## config.mk

```make
export PLATFORM = ihp-sg13g2
export DESIGN_NAME = mips_boot_loader_flat
export DESIGN_NICKNAME = d
export VERILOG_FILES = /design/src/rtl/mips_boot_pkg.sv /design/src/rtl/mips_boot_loader_if.sv /design/src/rtl/boot_hdr_decode.sv /design/src/rtl/mips_boot_loader.sv /design/src/flat_wrapper.sv
export SDC_FILE = /design/constraint.sdc
export NUM_CORES = 1
export LEC_CHECK = 0
export ABC_AREA = 1
export CELL_PAD_IN_SITES_DETAIL_PLACEMENT = 1
export CELL_PAD_IN_SITES_GLOBAL_PLACEMENT = 1
export CORE_MARGIN = 25
export CORE_UTILIZATION = 48
export CTS_CLUSTER_DIAMETER = 200
export DETAILED_ROUTE_END_ITERATION = 7
export DONT_BUFFER_PORTS = 1
export MAX_ROUTING_LAYER = Metal4
export PLACE_DENSITY = 0.89
export SETUP_SLACK_MARGIN = 0.3
export SYNTH_ARGS = -nofsm -noshare
export SYNTH_HDL_FRONTEND = slang
export SYNTH_SLANG_ARGS = --single-unit
```

## constraint.sdc

```tcl
create_clock -name clk -period 2.3 [get_ports clk]
set_clock_uncertainty 0.05 [all_clocks]
set_input_delay 0.23 -clock clk [delete_from_list [all_inputs] [get_ports clk]]
set_output_delay 0.23 -clock clk [all_outputs]
set_load 0.03 [all_outputs]
```

## src/rtl/mips_boot_pkg.sv

```systemverilog
// Shared types and constants for the MIPS boot loader.
// Build option: CHECKSUM_EN adds a per-section checksum word.
package mips_boot_pkg;

  localparam int unsigned IMEM_AW_DEF = 8;
  localparam int unsigned DMEM_AW_DEF = 5;
  localparam int unsigned DATA_W_DEF  = 32;

  localparam int unsigned HDR_W       = 32;
  localparam int unsigned HDR_COUNT_W = 14;
  localparam int unsigned HDR_BASE_W  = 16;
  localparam int unsigned RANGE_W     = 17;

  localparam int unsigned LAST_BIT  = 31;
  localparam int unsigned TGT_BIT   = 30;
  localparam int unsigned COUNT_MSB = 29;
  localparam int unsigned COUNT_LSB = 16;
  localparam int unsigned BASE_MSB  = 15;
  localparam int unsigned BASE_LSB  = 0;

  localparam logic TGT_IMEM = 1'b0;
  localparam logic TGT_DMEM = 1'b1;

  typedef enum logic [2:0] {
    ST_HDR  = 3'd0,
    ST_DATA = 3'd1,
    ST_CSUM = 3'd2,
    ST_DONE = 3'd3,
    ST_ERR  = 3'd4
  } state_e;

  typedef struct packed {
    logic                   last;
    logic                   tgt;
    logic [HDR_COUNT_W-1:0] count;
    logic [HDR_BASE_W-1:0]  base;
  } hdr_t;

endpackage

```

## src/rtl/mips_boot_loader_if.sv

```systemverilog
// Stream input and memory write bus of the boot loader.
// master = stream source / memory side, slave = loader.
interface mips_boot_loader_if import mips_boot_pkg::*; #(
  parameter int unsigned IMEM_AW = IMEM_AW_DEF,
  parameter int unsigned DMEM_AW = DMEM_AW_DEF,
  parameter int unsigned DATA_W  = DATA_W_DEF
);
  logic               in_valid;
  logic [DATA_W-1:0]  in_data;
  logic               in_ready;
  logic               imem_we;
  logic [IMEM_AW-1:0] imem_addr;
  logic [DATA_W-1:0]  imem_wdata;
  logic               dmem_we;
  logic [DMEM_AW-1:0] dmem_addr;
  logic [DATA_W-1:0]  dmem_wdata;

  modport master (
    output in_valid, in_data,
    input  in_ready, imem_we, imem_addr, imem_wdata, dmem_we, dmem_addr, dmem_wdata
  );

  modport slave (
    input  in_valid, in_data,
    output in_ready, imem_we, imem_addr, imem_wdata, dmem_we, dmem_addr, dmem_wdata
  );
endinterface

```

## src/rtl/boot_hdr_decode.sv

```systemverilog
// Combinational header field extraction and target range check.
module boot_hdr_decode import mips_boot_pkg::*; #(
  parameter int unsigned IMEM_AW = IMEM_AW_DEF,
  parameter int unsigned DMEM_AW = DMEM_AW_DEF
) (
  input  logic [HDR_W-1:0] word_i,
  output hdr_t             hdr_c_o,
  output logic             range_err_c_o
);
  logic [RANGE_W-1:0] end_c;
  logic [RANGE_W-1:0] limit_c;

  // End address is 17 bits wide so BASE+COUNT can never wrap.
  always_comb begin
    hdr_c_o.last  = word_i[LAST_BIT];
    hdr_c_o.tgt   = word_i[TGT_BIT];
    hdr_c_o.count = word_i[COUNT_MSB:COUNT_LSB];
    hdr_c_o.base  = word_i[BASE_MSB:BASE_LSB];
    end_c         = RANGE_W'(hdr_c_o.base) + RANGE_W'(hdr_c_o.count);
    limit_c       = (hdr_c_o.tgt == TGT_DMEM) ? (RANGE_W'(1) << DMEM_AW)
                                              : (RANGE_W'(1) << IMEM_AW);
    range_err_c_o = end_c > limit_c;
  end
endmodule

```

## src/rtl/mips_boot_loader.sv

```systemverilog
// Boot loader: writes streamed sections into imem/dmem, then releases the core.
// Build option: CHECKSUM_EN (per-section checksum word, CSUM state).
module mips_boot_loader import mips_boot_pkg::*; #(
  parameter int unsigned IMEM_AW = IMEM_AW_DEF,
  parameter int unsigned DMEM_AW = DMEM_AW_DEF,
  parameter int unsigned DATA_W  = DATA_W_DEF
) (
  input  logic                clk,
  input  logic                reset,
  mips_boot_loader_if.slave   bus,
  output logic                cpu_rst_n,
  output logic                done,
  output logic                err
);
  state_e                 state_q, state_d;
  logic [HDR_BASE_W-1:0]  ptr_q, ptr_d;
  logic [HDR_COUNT_W-1:0] rem_q, rem_d;
  logic                   last_q, last_d;
  logic                   tgt_q, tgt_d;
  logic                   in_ready_q, in_ready_d;
  logic                   imem_we_q, imem_we_d;
  logic [IMEM_AW-1:0]     imem_addr_q, imem_addr_d;
  logic [DATA_W-1:0]      imem_wdata_q, imem_wdata_d;
  logic                   dmem_we_q, dmem_we_d;
  logic [DMEM_AW-1:0]     dmem_addr_q, dmem_addr_d;
  logic [DATA_W-1:0]      dmem_wdata_q, dmem_wdata_d;
  logic                   cpu_rst_n_q, cpu_rst_n_d;
  logic                   done_q, done_d;
  logic                   err_q, err_d;
`ifdef CHECKSUM_EN
  logic [DATA_W-1:0]      sum_q, sum_d;
`endif

  hdr_t hdr_c;
  logic range_err_c;
  logic xfer_c;

  boot_hdr_decode #(.IMEM_AW(IMEM_AW), .DMEM_AW(DMEM_AW)) u_hdr_decode (
    .word_i        (bus.in_data[HDR_W-1:0]),
    .hdr_c_o       (hdr_c),
    .range_err_c_o (range_err_c)
  );

  assign xfer_c         = bus.in_valid && in_ready_q;
  assign bus.in_ready   = in_ready_q;
  assign bus.imem_we    = imem_we_q;
  assign bus.imem_addr  = imem_addr_q;
  assign bus.imem_wdata = imem_wdata_q;
  assign bus.dmem_we    = dmem_we_q;
  assign bus.dmem_addr  = dmem_addr_q;
  assign bus.dmem_wdata = dmem_wdata_q;
  assign cpu_rst_n      = cpu_rst_n_q;
  assign done           = done_q;
  assign err            = err_q;

  // Next state; done/cpu_rst_n follow state_d so they rise with the final write strobe.
  always_comb begin
    state_d      = state_q;
    ptr_d        = ptr_q;
    rem_d        = rem_q;
    last_d       = last_q;
    tgt_d        = tgt_q;
    imem_we_d    = 1'b0;
    imem_addr_d  = imem_addr_q;
    imem_wdata_d = imem_wdata_q;
    dmem_we_d    = 1'b0;
    dmem_addr_d  = dmem_addr_q;
    dmem_wdata_d = dmem_wdata_q;
`ifdef CHECKSUM_EN
    sum_d        = sum_q;
`endif
    case (state_q)
      ST_HDR: begin
        if (xfer_c) begin
          last_d = hdr_c.last;
          tgt_d  = hdr_c.tgt;
          ptr_d  = hdr_c.base;
          rem_d  = hdr_c.count;
`ifdef CHECKSUM_EN
          sum_d  = bus.in_data;
`endif
          if (range_err_c) begin
            state_d = ST_ERR;
          end else if (hdr_c.count != '0) begin
            state_d = ST_DATA;
          end else begin
`ifdef CHECKSUM_EN
            state_d = ST_CSUM;
`else
            state_d = hdr_c.last ? ST_DONE : ST_HDR;
`endif
          end
        end
      end
      ST_DATA: begin
        if (xfer_c) begin
          if (tgt_q == TGT_DMEM) begin
            dmem_we_d    = 1'b1;
            dmem_addr_d  = DMEM_AW'(ptr_q);
            dmem_wdata_d = bus.in_data;
          end else begin
            imem_we_d    = 1'b1;
            imem_addr_d  = IMEM_AW'(ptr_q);
            imem_wdata_d = bus.in_data;
          end
          ptr_d = ptr_q + HDR_BASE_W'(1);
          rem_d = rem_q - HDR_COUNT_W'(1);
`ifdef CHECKSUM_EN
          sum_d = sum_q + bus.in_data;
`endif
          if (rem_q == HDR_COUNT_W'(1)) begin
`ifdef CHECKSUM_EN
            state_d = ST_CSUM;
`else
            state_d = last_q ? ST_DONE : ST_HDR;
`endif
          end
        end
      end
`ifdef CHECKSUM_EN
      ST_CSUM: begin
        if (xfer_c) begin
          if (bus.in_data == sum_q) state_d = last_q ? ST_DONE : ST_HDR;
          else                      state_d = ST_ERR;
        end
      end
`endif
      default: ;
    endcase
    in_ready_d  = (state_d == ST_HDR) || (state_d == ST_DATA) || (state_d == ST_CSUM);
    done_d      = (state_d == ST_DONE);
    cpu_rst_n_d = done_d;
    err_d       = (state_d == ST_ERR);
  end

  always_ff @(posedge clk or negedge reset) begin
    if (!reset) begin
      state_q      <= ST_HDR;
      ptr_q        <= '0;
      rem_q        <= '0;
      last_q       <= 1'b0;
      tgt_q        <= TGT_IMEM;
      in_ready_q   <= 1'b1;
      imem_we_q    <= 1'b0;
      imem_addr_q  <= '0;
      imem_wdata_q <= '0;
      dmem_we_q    <= 1'b0;
      dmem_addr_q  <= '0;
      dmem_wdata_q <= '0;
      cpu_rst_n_q  <= 1'b0;
      done_q       <= 1'b0;
      err_q        <= 1'b0;
    end else begin
      state_q      <= state_d;
      ptr_q        <= ptr_d;
      rem_q        <= rem_d;
      last_q       <= last_d;
      tgt_q        <= tgt_d;
      in_ready_q   <= in_ready_d;
      imem_we_q    <= imem_we_d;
      imem_addr_q  <= imem_addr_d;
      imem_wdata_q <= imem_wdata_d;
      dmem_we_q    <= dmem_we_d;
      dmem_addr_q  <= dmem_addr_d;
      dmem_wdata_q <= dmem_wdata_d;
      cpu_rst_n_q  <= cpu_rst_n_d;
      done_q       <= done_d;
      err_q        <= err_d;
    end
  end

`ifdef CHECKSUM_EN
  always_ff @(posedge clk or negedge reset) begin
    if (!reset) sum_q <= '0;
    else        sum_q <= sum_d;
  end
`endif
endmodule

```

## src/flat_wrapper.sv

```systemverilog
// flat-port wrapper written by rule: the top's interface ports become plain ports
module mips_boot_loader_flat import mips_boot_pkg::*;
#(
  parameter int unsigned IMEM_AW = IMEM_AW_DEF,
  parameter int unsigned DMEM_AW = DMEM_AW_DEF,
  parameter int unsigned DATA_W  = DATA_W_DEF
)
  (clk, reset, cpu_rst_n, done, err, bus_in_valid, bus_in_data, bus_in_ready, bus_imem_we, bus_imem_addr, bus_imem_wdata, bus_dmem_we, bus_dmem_addr, bus_dmem_wdata);
  mips_boot_loader_if #(.IMEM_AW(IMEM_AW), .DMEM_AW(DMEM_AW), .DATA_W(DATA_W)) bus_i ();
  input  logic clk;
  input  logic reset;
  output logic cpu_rst_n;
  output logic done;
  output logic err;
  input wire logic [$bits(bus_i.in_valid)-1:0] bus_in_valid;
  input wire logic [$bits(bus_i.in_data)-1:0] bus_in_data;
  output wire logic [$bits(bus_i.in_ready)-1:0] bus_in_ready;
  output wire logic [$bits(bus_i.imem_we)-1:0] bus_imem_we;
  output wire logic [$bits(bus_i.imem_addr)-1:0] bus_imem_addr;
  output wire logic [$bits(bus_i.imem_wdata)-1:0] bus_imem_wdata;
  output wire logic [$bits(bus_i.dmem_we)-1:0] bus_dmem_we;
  output wire logic [$bits(bus_i.dmem_addr)-1:0] bus_dmem_addr;
  output wire logic [$bits(bus_i.dmem_wdata)-1:0] bus_dmem_wdata;
  assign bus_i.in_valid = bus_in_valid;
  assign bus_i.in_data = bus_in_data;
  assign bus_in_ready = bus_i.in_ready;
  assign bus_imem_we = bus_i.imem_we;
  assign bus_imem_addr = bus_i.imem_addr;
  assign bus_imem_wdata = bus_i.imem_wdata;
  assign bus_dmem_we = bus_i.dmem_we;
  assign bus_dmem_addr = bus_i.dmem_addr;
  assign bus_dmem_wdata = bus_i.dmem_wdata;
  mips_boot_loader #(.IMEM_AW(IMEM_AW), .DMEM_AW(DMEM_AW), .DATA_W(DATA_W)) u_core (.clk(clk), .reset(reset), .bus(bus_i), .cpu_rst_n(cpu_rst_n), .done(done), .err(err));
endmodule
```

==> flow_summary.json, run 1 <==
{
  "fin_setup_tns_ns": 0,
  "cpPeakStageDelay_ns": 0.24,
  "drt_iter0_markers": 248,
  "final_cells": 685,
  "cap_viol_max_count": 0,
  "p_sw_uw": 635.9,
  "place_congestion": 0.6587,
  "wl_metal4_um": 607,
  "synth_warnings": 1,
  "die_area_mm2": 0.03669,
  "grt_max_degree": 110,
  "clockRootBuffer": "buf_8",
  "clk_pin_slew_ns": 0.03,
  "fmax_mhz": 570.3,
  "dr_wl_metal3_um": 9346,
  "violations": "negative hold slack, max-fanout violations",
  "antenna_found_initial": 0,
  "final-setup-viol-count": 0,
  "fin_crit_ns": 1.754,
  "placedCellCount": 655,
  "maxSlewViolCount": 0,
  "nets": 719,
  "clk_latency_ns": 0.30,
  "path_max_fanout": 5,
  "cp_top_family": "simple AND/OR/NAND/NOR gates",
  "cp_data_arrival_time_ns": 1.88,
  "syn_area_per_cell_um2": 15.03,
  "grt_pass1_vias": 4597,
  "final_cell_mix": "117 x nor2_1, 109 x dfrbpq_1, 94 x a21oi_1",
  "leakagePower_nw": 551.5,
  "swShare_pct": 14.95,
  "cts_inserted_buffers": 17,
  "first_pass_iters": 4,
  "port_buffers": 0,
  "die_w_um": 191.6,
  "dp_slack_ns": 0.3861,
  "fp-row-count": 37,
  "pin_count": 118,
  "area_growth_pct": 10.79,
  "crit_path_start_kind": "primary input",
  "final_common_cell": "nor2_1",
  "final-hold-violation-count": 10,
  "endpoint_kind": "flip-flop",
  "insertedDiodeCount": 0,
  "drv_fanout": 1,
  "cp_cell_sequence": "dlygate4sd2_1 > inv_8 > o21ai_1 > inv_2 > nand2_1 > nand3_1 > nand2_1 > nand3_1 > nand2b_1 > nand2_1 > nand2_1 > nand2_1 > nand2_2 > nand2_2 > nand3_1 > nor2_2 > nand3b_1 > nand2_2 > nand2_2 > nor2_1",
  "drc_errors": 0,
  "worst_ep_required_time_ns": 2.43,
  "floorplan.initialDensity_pct": 48.90,
  "overflow": 0,
  "drt-wirelength-per-cell_um": 33.12,
  "power.total_mw": 4.252,
  "path_class": "primary input to flip-flop",
  "rsz0062_at_grt": "no",
  "dpl.hpwl_um": 17770,
  "routed_wl_um": 22690,
  "power_per_cell_area_mw_per_mm2": 399.0,
  "ys_ff_latch": 109,
  "synth_cells": 640,
  "cp_num_buf_inv": 3,
  "fillers": 1316,
  "worst_path_most_repeated_cell": "nand2_1",
  "yosysUniqueCellTypes": 26,
  "whs_ns": -0.01227,
  "tightest_slew_ns": 0.4451,
  "wl_metal2_um": 12740,
  "finalWorstSetupSlack_ns": 0.5465,
  "grt_pass1_wl_um": 34970,
  "syn_nets": 675,
  "fin_area_mm2": 0.01066,
  "via_count": 4472,
  "drive_gt1_share_pct": 7.883,
  "clock-sinks": 109,
  "ir_worst_vdd_mv": 2.629,
  "finalCritPeriodShare_pct": 76.24,
  "detail_route.vias_per_cell": 6.528,
  "synthesis.area_mm2": 0.009618,
  "crit_slowest_cell": "dlygate4sd2_1",
  "tap-cell-count": 0,
  "cts.htree.levels": 4,
  "fp.dieH_um": 191.6,
  "postCtsSetupRepairBufs": 0,
  "tritoncts": "done",
  "intPower_mw": 3.616,
  "hp-class": "primary input to async pin",
  "status": "finished with violations",
  "relSlewSlack_pct": 82.25,
  "place_area_mm2": 0.009729,
  "clkPwrFrac_pct": 37.5,
  "grt_use_total_pct": 11.79,
  "power_frac_seq_pct": 59.2,
  "fp.coreArea_mm2": 0.01967,
  "synth-seq-area-share_pct": 55.52,
  "drtAntennaViolNets": 0,
  "p_comb_share_pct": 3.3,
  "cts_buffer_depth": 2
}
[power by group through the flow]
| stage | clock network [mW] | registers, mW | logic (mW) |
|---|---|---|---|
| final | 1.59 | 2.52 | 0.142 |
| after global routing | 1.68 | 2.51 | 0.158 |
| after CTS | 1.61 | 2.51 | 0.140 |
| after detailed placement | 0 | 2.54 | 0.130 |
| after global placement | 0 | 2.54 | 0.122 |
| after floorplan | 0 | 2.54 | 0.102 |
[routing by layer]
metal	part of all wire [%]	track usage, %
Metal2	56	22.81
Metal3	41	12.40
Metal4	2.7	0
Metal5	0	-
[timing repair]
| item | 4_1_cts | 5_1_grt |
|---|---|---|
| hold buffers | 8 | 2 |
| gates resized for setup | 0 | 1 |
| endpoints found under the setup margin | 0 | 4 |
| endpoints found under the hold margin | 14 | 2 |
[layout make-up]
type | instances | area, um^2 | share of cell area (%)
Sequential cell | 109 | 5340 | 50.11
Inverter | 85 | 489.9 | 4.597
Multi-Input combinational cell | 421 | 3607 | 33.85
Timing Repair Buffer | 50 | 453.6 | 4.257
Clock buffer | 17 | 749.3 | 7.032
Clock inverter | 3 | 16.33 | 0.1532
[cell usage after synthesis, drive strengths merged]
cell	count	area share (%)
a21oi	94	8.9
o21ai	32	3.0
a21o	4	0.53
nand2	105	8.9
or2	2	0.21
nor3	6	0.57
a22oi	11	1.2
nand3	21	2.0
nand3b	2	0.26
nor4	5	0.57
nor2	121	9.3
dfrbpq	109	56
nand2b	3	0.28
xnor2	5	0.75
inv	85	5.1
buf	25	1.9
nand4	2	0.23
nor2b	7	0.70
xor2	1	0.15
[state kept, by name, summed over array words and instances (netlist names), 3 cells and up]
signal,count
u_core.rem_q,14
u_core.ptr_q,8
u_core.bus.imem_addr,8
u_core.state_q,3
u_core.bus.dmem_wdata,32
u_core.bus.imem_wdata,32
u_core.bus.dmem_addr,5
[worst paths after layout]
path	start	end	slack (ns)	cells after the start
worst max-delay path	bus_in_data[19]	u_core.cpu_rst_n	0.55	20
worst min-delay path	reset	u_core.bus.dmem_wdata[27]	-0.01	0
worst max register to register	u_core.state_q[2]	u_core.bus.dmem_wdata[2]	0.58	7
worst min register to register	u_core.rem_q[3]	u_core.rem_q[3]	0.27	2
max in group asynchronous	reset	u_core.bus.imem_wdata[11]	2.09	0
min in group clk	bus_in_data[18]	u_core.bus.imem_wdata[18]	0.02	2
[cells by family (layout without fill, tap and decap cells)]
kind of cell / after synthesis / after routing / synth area share (%)
flip-flops: 109 / 109 / 55.52
buffers and inverters: 110 / 155 / 6.980
XOR/XNOR: 6 / 6 / 0.9055
AO/OA/AOI/OAI: 141 / 141 / 13.65
AND/OR/NAND/NOR: 274 / 274 / 22.94
[through the flow]
step / util, % / hold slack, ns
after floorplan: - / 0.2269
after global placement: 49.46 / 0.2459
after detailed placement: 49.46 / 0.2593
after CTS: 54.02 / 0.002269
after global routing: 54.17 / 0.003448
final: 54.17 / -0.01227
Note: power is estimated with default switching activity, not from simulation.
==> run 2: changes to the inputs <==
- ABC_AREA: 1 -> 0
- CORE_UTILIZATION: 48 -> 45
- PLACE_DENSITY: 0.89 -> 0.86
- clock period: 2.3 -> 1.45 ns (I/O delays scaled with it)
==> flow_summary.json, run 2 <==
{
  "status": "finished with violations",
  "violations": "negative hold slack, max-fanout violations, negative setup slack",
  "cap_viol_max_count": 0,
  "fp-row-count": 39,
  "ys_ff_latch": 109,
  "grt_pass1_vias": 5161,
  "insertedDiodeCount": 0,
  "antenna_found_initial": 0,
  "syn_nets": 627,
  "drt_iter0_markers": 422,
  "synth_cells": 592,
  "via_count": 5253,
  "drv_fanout": 4,
  "synth_warnings": 1,
  "yosysTopAreaCell": "dfrbpq_1",
  "clk_pin_slew_ns": 0.03,
  "drc_errors": 0,
  "area_growth_pct": 21.45,
  "synth_flop_cell": "dfrbpq_1",
  "synth_commonest_cells": "109 x dfrbpq_1, 76 x o21ai_1, 60 x nand2_1",
  "final_cell_mix": "102 x dfrbpq_1, 98 x buf_1, 76 x o21ai_1",
  "rsz0062_at_grt": "yes",
  "path_max_fanout": 7,
  "nets": 754,
  "finalWorstSetupSlack_ns": -0.2487,
  "tightest_slew_ns": 0.7717,
  "p_sw_mw": 4.052,
  "relSlewSlack_pct": 69.22,
  "ir_worst_vdd_mv": 11.70,
  "p_comb_share_pct": 21.2,
  "drt-wirelength-per-cell_um": 40.84,
  "final-hold-violation-count": 49,
  "cp_cell_sequence": "xnor2_1 > nor3_2 > a221oi_1 > nor2_1 > nor4_2 > a21oi_1 > or4_1 > buf_1 > or4_1 > nor3_2 > o21ai_1",
  "crit_slowest_cell": "nor4_2",
  "maxSlewViolCount": 0,
  "synthesis.area_mm2": 0.01037,
  "detail_route.vias_per_cell": 7.186,
  "routed_wl_um": 29860,
  "cts_inserted_buffers": 17,
  "syn_area_per_cell_um2": 17.52,
  "fmax_mhz": 588.7,
  "floorplan.initialDensity_pct": 46.52,
  "pin_count": 118,
  "die_area_mm2": 0.04072,
  "cp_top_family": "simple AND/OR/NAND/NOR gates",
  "power_frac_seq_pct": 58.7,
  "clockRootBuffer": "buf_8",
  "reg2reg_depth": 8,
  "finalCritPeriodShare_pct": 117.2,
  "clk_latency_ns": 0.31,
  "swShare_pct": 30.63,
  "crit_path_start_kind": "primary input",
  "cts.htree.levels": 4,
  "intPower_mw": 9.174,
  "endpoint_kind": "flip-flop",
  "overflow": 0,
  "grt_max_degree": 110,
  "synthDominantCellAreaShare_pct": 51.50,
  "first_pass_iters": 4,
  "clkPwrFrac_pct": 20.1,
  "clock-sinks": 109,
  "cpPeakStageDelay_ns": 0.25,
  "synth_area_leaders": "dfrbpq_1 51%, mux2_1 9.6%, o21ai_1 6.6%, nand2_1 4.2%, a21oi_1 3.7%",
  "fillers": 1416,
  "drtAntennaViolNets": 0,
  "port_buffers": 0,
  "fp.coreArea_mm2": 0.02229,
  "grt_pass1_wl_um": 41840,
  "yosysUniqueCellTypes": 37,
  "worst_ep_required_time_ns": 1.58,
  "post-synth-top-count-cell": "dfrbpq_1",
  "path_class": "primary input to flip-flop",
  "power_per_cell_area_mw_per_mm2": 1050,
  "dpl.hpwl_um": 19590,
  "whs_ns": -0.08335,
  "tritoncts": "done",
  "rr_startpoint": "u_core.rem_q[0]",
  "place_congestion": 0.6811,
  "grt_use_total_pct": 12.65,
  "r2r_slack_ns": 0.03,
  "leakagePower_nw": 621.2,
  "fp.dieH_um": 201.8,
  "hp-class": "primary input to async pin",
  "final-setup-viol-count": 6,
  "dp_slack_ns": -0.5340,
  "die_w_um": 201.8,
  "synth-seq-area-share_pct": 51.50,
  "r2r-end": "u_core.bus.in_ready",
  "fin_setup_tns_ns": -1.366,
  "cp_data_arrival_time_ns": 1.83,
  "cts_buffer_depth": 2,
  "fin_crit_ns": 1.699,
  "tap-cell-count": 0,
  "cp_num_buf_inv": 1,
  "drive_gt1_share_pct": 14.77,
  "final_common_cell": "dfrbpq_1"
}
run 2: cell types whose count changed after synthesis, moves of 9 or more:
cell      before  now
a21oi_1       94   42
a221oi_1       0    9
buf_4          0   11
inv_1         80   27
mux2_1         0   55
nand2_1       80   60
nand2_2       25    0
nor2_1       117   44
nor3_1         6   16
o21ai_1       32   76
run 2: logic make-up (layout without fill, tap and decap cells):
family | after synthesis | count (layout) | share of synthesized area [%]
flops | 109 | 109 | 51.50
mux | 58 | 58 | 10.20
compound gates | 143 | 143 | 13.31
xor+xnor | 8 | 8 | 1.120
simple gates | 198 | 198 | 16.99
buf+inv | 76 | 215 | 6.877
run 2: cell type report:
class	instances	area (um^2)	share of cell area, %
sequential	109	5352	42.50
multi-input combinational	407	4496	35.70
timing repair buffer	157	1745	13.86
clock buffer	28	829.2	6.584
inverter	27	154.2	1.225
clock inverter	3	16.33	0.1297
run 2: routing by layer:
metal	vias to the layer above	track usage [%]	routed length, um	part of all wire (%)
Metal1	2425	-	-	-
Metal3	226	13.62	12370	41
Metal2	2602	23.63	15620	52
Metal5	-	-	0	0
Metal4	0	0.4130	1874	6.3
run 2: what timing repair did:
action,CTS,global route
gates resized for setup,41,42
setup buffers,17,25
hold buffers,29,4
endpoints found under the hold margin,127,28
pin swaps,21,46
setup endpoints to repair,98,103
run 2: worst register-to-register path: cells and delay by family (launching register included):
family                 cells  stage delay [ns]
buffers and inverters      2             0.21
DFF                        1             0.21
AOI/OAI and AO/OA          2             0.15
and+or+nand+nor            4             0.67
run 2: worst max path at each step:
stage / startpoint / end / cells past startpoint
2_1_floorplan: bus_in_data[0] / u_core.cpu_rst_n / 11
5_1_grt: bus_in_data[5] / u_core.bus.in_ready / 11
4_1_cts: bus_in_data[1] / u_core.cpu_rst_n / 11
6_report: bus_in_data[5] / u_core.bus.in_ready / 11
3_3_place_gp: bus_in_data[0] / u_core.err / 12
3_5_place_dp: bus_in_data[0] / u_core.cpu_rst_n / 11
run 2: metrics by stage:
step	cells	total power, mW	utilization [%]	instance area, um^2	hold WS [ns]
after global placement	625	9.750	47.13	10510	0.2165
after floorplan	592	9.086	-	10460	0.1920
after global routing	731	13.73	56.50	12590	0.007501
after detailed placement	625	9.946	47.13	10510	0.2191
after CTS	702	12.87	54.32	12110	-0.06582
final	731	13.23	56.50	12590	-0.08335
run 2: power by group through the flow:
stage	sequential (mW)	combinational, mW	clock (mW)
floorplan	7.39	1.69	0
global placement	7.76	1.99	0
detailed placement	7.81	2.13	0
CTS	7.81	2.38	2.68
global route	7.91	3.04	2.77
finish	7.76	2.81	2.65
==> run 3: changes to the inputs <==
- PLACE_DENSITY: 0.86 -> 0.82
- SYNTH_HIERARCHICAL: not set -> 1
- clock period: 1.45 -> 1.79 ns (I/O delays scaled with it)
==> flow_summary.json, run 3 <==
{
  "path_class": "primary input to flip-flop",
  "port_buffers": 0,
  "endpoint_kind": "flip-flop",
  "drc_errors": 0,
  "rr_startpoint": "u_core/state_q[1]",
  "grt_pass1_wl_um": 36310,
  "nets": 571,
  "first_pass_iters": 4,
  "tap-cell-count": 0,
  "relSlewSlack_pct": 67.17,
  "detail_route.vias_per_cell": 8.002,
  "crit_start": "bus_in_data[3]",
  "leakagePower_nw": 645.9,
  "clk_pin_slew_ns": 0.03,
  "rsz0062_at_grt": "yes",
  "hp-class": "primary input to flip-flop",
  "power_per_cell_area_mw_per_mm2": 602.3,
  "area_growth_pct": 14.48,
  "cp_top_family": "compound AO/OA/AOI/OAI gates",
  "via_count": 4297,
  "reg2reg_depth": 6,
  "worst_path_most_repeated_cell": "o21ai_1",
  "placedCellCount": 462,
  "cap_viol_max_count": 0,
  "cts_inserted_buffers": 17,
  "finalCritPeriodShare_pct": 89.85,
  "final_cells": 537,
  "syn_area_per_cell_um2": 19.85,
  "final_cell_mix": "109 x dfrbpq_1, 75 x mux2_1, 44 x o21ai_1",
  "worst_ep_required_time_ns": 1.88,
  "dr_wl_metal3_um": 11330,
  "grt_pass1_vias": 4203,
  "synthesis.area_mm2": 0.009509,
  "crit_cells": 11,
  "clockRootBuffer": "buf_8",
  "overflow": 0,
  "drt_iter0_markers": 394,
  "wl_metal2_um": 13250,
  "r2r-end": "u_core/bus.dmem_wdata[15]",
  "die_area_mm2": 0.03817,
  "cpPeakStageDelay_ns": 0.20,
  "drt-wirelength-per-cell_um": 49.49,
  "fp.dieH_um": 195.4,
  "crit_path_start_kind": "primary input",
  "routed_wl_um": 26570,
  "fp-row-count": 38,
  "status": "finished with violations",
  "final-setup-viol-count": 0,
  "fillers": 1248,
  "final_common_cell": "dfrbpq_1",
  "pin_count": 118,
  "antenna_found_initial": 0,
  "crit_end": "u_core/done",
  "ir_worst_vdd_mv": 6.714,
  "clk_latency_ns": 0.30,
  "power.total_mw": 6.557,
  "drive_gt1_share_pct": 8.194,
  "cp_cell_sequence": "a22oi_1 > o21ai_1 > o21ai_1 > or2_1 > nand4_1 > a21o_1 > a22oi_1 > o21ai_1 > nor3_2 > nand3_1 > a221oi_1",
  "floorplan.initialDensity_pct": 45.82,
  "dpl.hpwl_um": 16040,
  "drv_fanout": 6,
  "cts_buffer_depth": 2,
  "maxSlewViolCount": 0,
  "die_w_um": 195.4,
  "syn_nets": 514,
  "tritoncts": "done",
  "cp_num_buf_inv": 0,
  "cp_data_arrival_time_ns": 1.70,
  "path_max_fanout": 6,
  "crit_slowest_cell": "o21ai_1",
  "tightest_slew_ns": 0.8233,
  "synth_cells": 479,
  "drtAntennaViolNets": 0,
  "cts.htree.levels": 4,
  "grt_use_total_pct": 11.83,
  "insertedDiodeCount": 0,
  "clock-sinks": 109,
  "synth_warnings": 5,
  "violations": "max-fanout violations",
  "final-hold-violation-count": 0,
  "wl_metal4_um": 1995,
  "fin_crit_ns": 1.608,
  "place_congestion": 0.7083,
  "r2r_slack_ns": 0.36,
  "grt_max_degree": 110,
  "fmax_mhz": 621.8,
  "fp.coreArea_mm2": 0.02075
}
## run 3: timing repair
action	in CTS	in global routing
resized for setup	1	6
endpoints found under the setup margin	31	23
hold buffers	32	11
setup buffers	8	4
pin swaps	9	11
hold endpoints to repair	132	29
## run 3: worst min path at each step
stage,start,end,slack [ns],cells after the start
final,bus_in_data[24],u_core/rem_q[8],0.0005,2
after global routing,bus_in_data[20],u_core/rem_q[4],0.004,2
after CTS,reset,u_core/bus.imem_wdata[13],-0.04,0
after detailed placement,bus_in_data[31],u_core/last_q,0.25,2
after global placement,bus_in_data[31],u_core/last_q,0.24,2
after floorplan,reset,u_core/bus.dmem_addr[0],0.23,0
## run 3: report_power, final
group	switching [mW]	internal, mW
sequential	0.327	3.62
clock	0.735	1.34
combinational	0.279	0.249
total	1.34	5.21
## run 3: final cells by class
| class | instances | area [um^2] | share of cell area [%] |
|---|---|---|---|
| sequential | 109 | 5340 | 49.05 |
| multi-input combinational | 303 | 3625 | 33.30 |
| timing repair buffer | 83 | 1034 | 9.500 |
| clock buffer | 17 | 749.3 | 6.883 |
| inverter | 22 | 121.6 | 1.117 |
| clock inverter | 3 | 16.33 | 0.1500 |
## run 3: stage by stage
step / TNS (ns) / setup slack, ns / area (um^2) / utilization, % / hold slack (ns)
6_report: 0 / 0.1817 / 10890 / 52.46 / 0.0005191
5_1_grt: 0 / 0.07771 / 10890 / 52.46 / 0.004450
4_1_cts: 0 / 0.3078 / 10660 / 51.35 / -0.04021
3_5_place_dp: -0.02912 / -0.02912 / 9292 / 44.77 / 0.2507
3_3_place_gp: 0 / 0.1356 / 9292 / 44.77 / 0.2360
2_1_floorplan: 0 / 0.2872 / 9517 / - / 0.2260
## run 3: per-layer routing
metal   vias to the layer above  share of wire, %  GRT usage [%]
Metal1                     1889                 -              -
Metal2                     2141                50          21.57
Metal4                        0               7.5         0.4690
Metal3                      267                43          13.09
Metal5                        -                 0              -
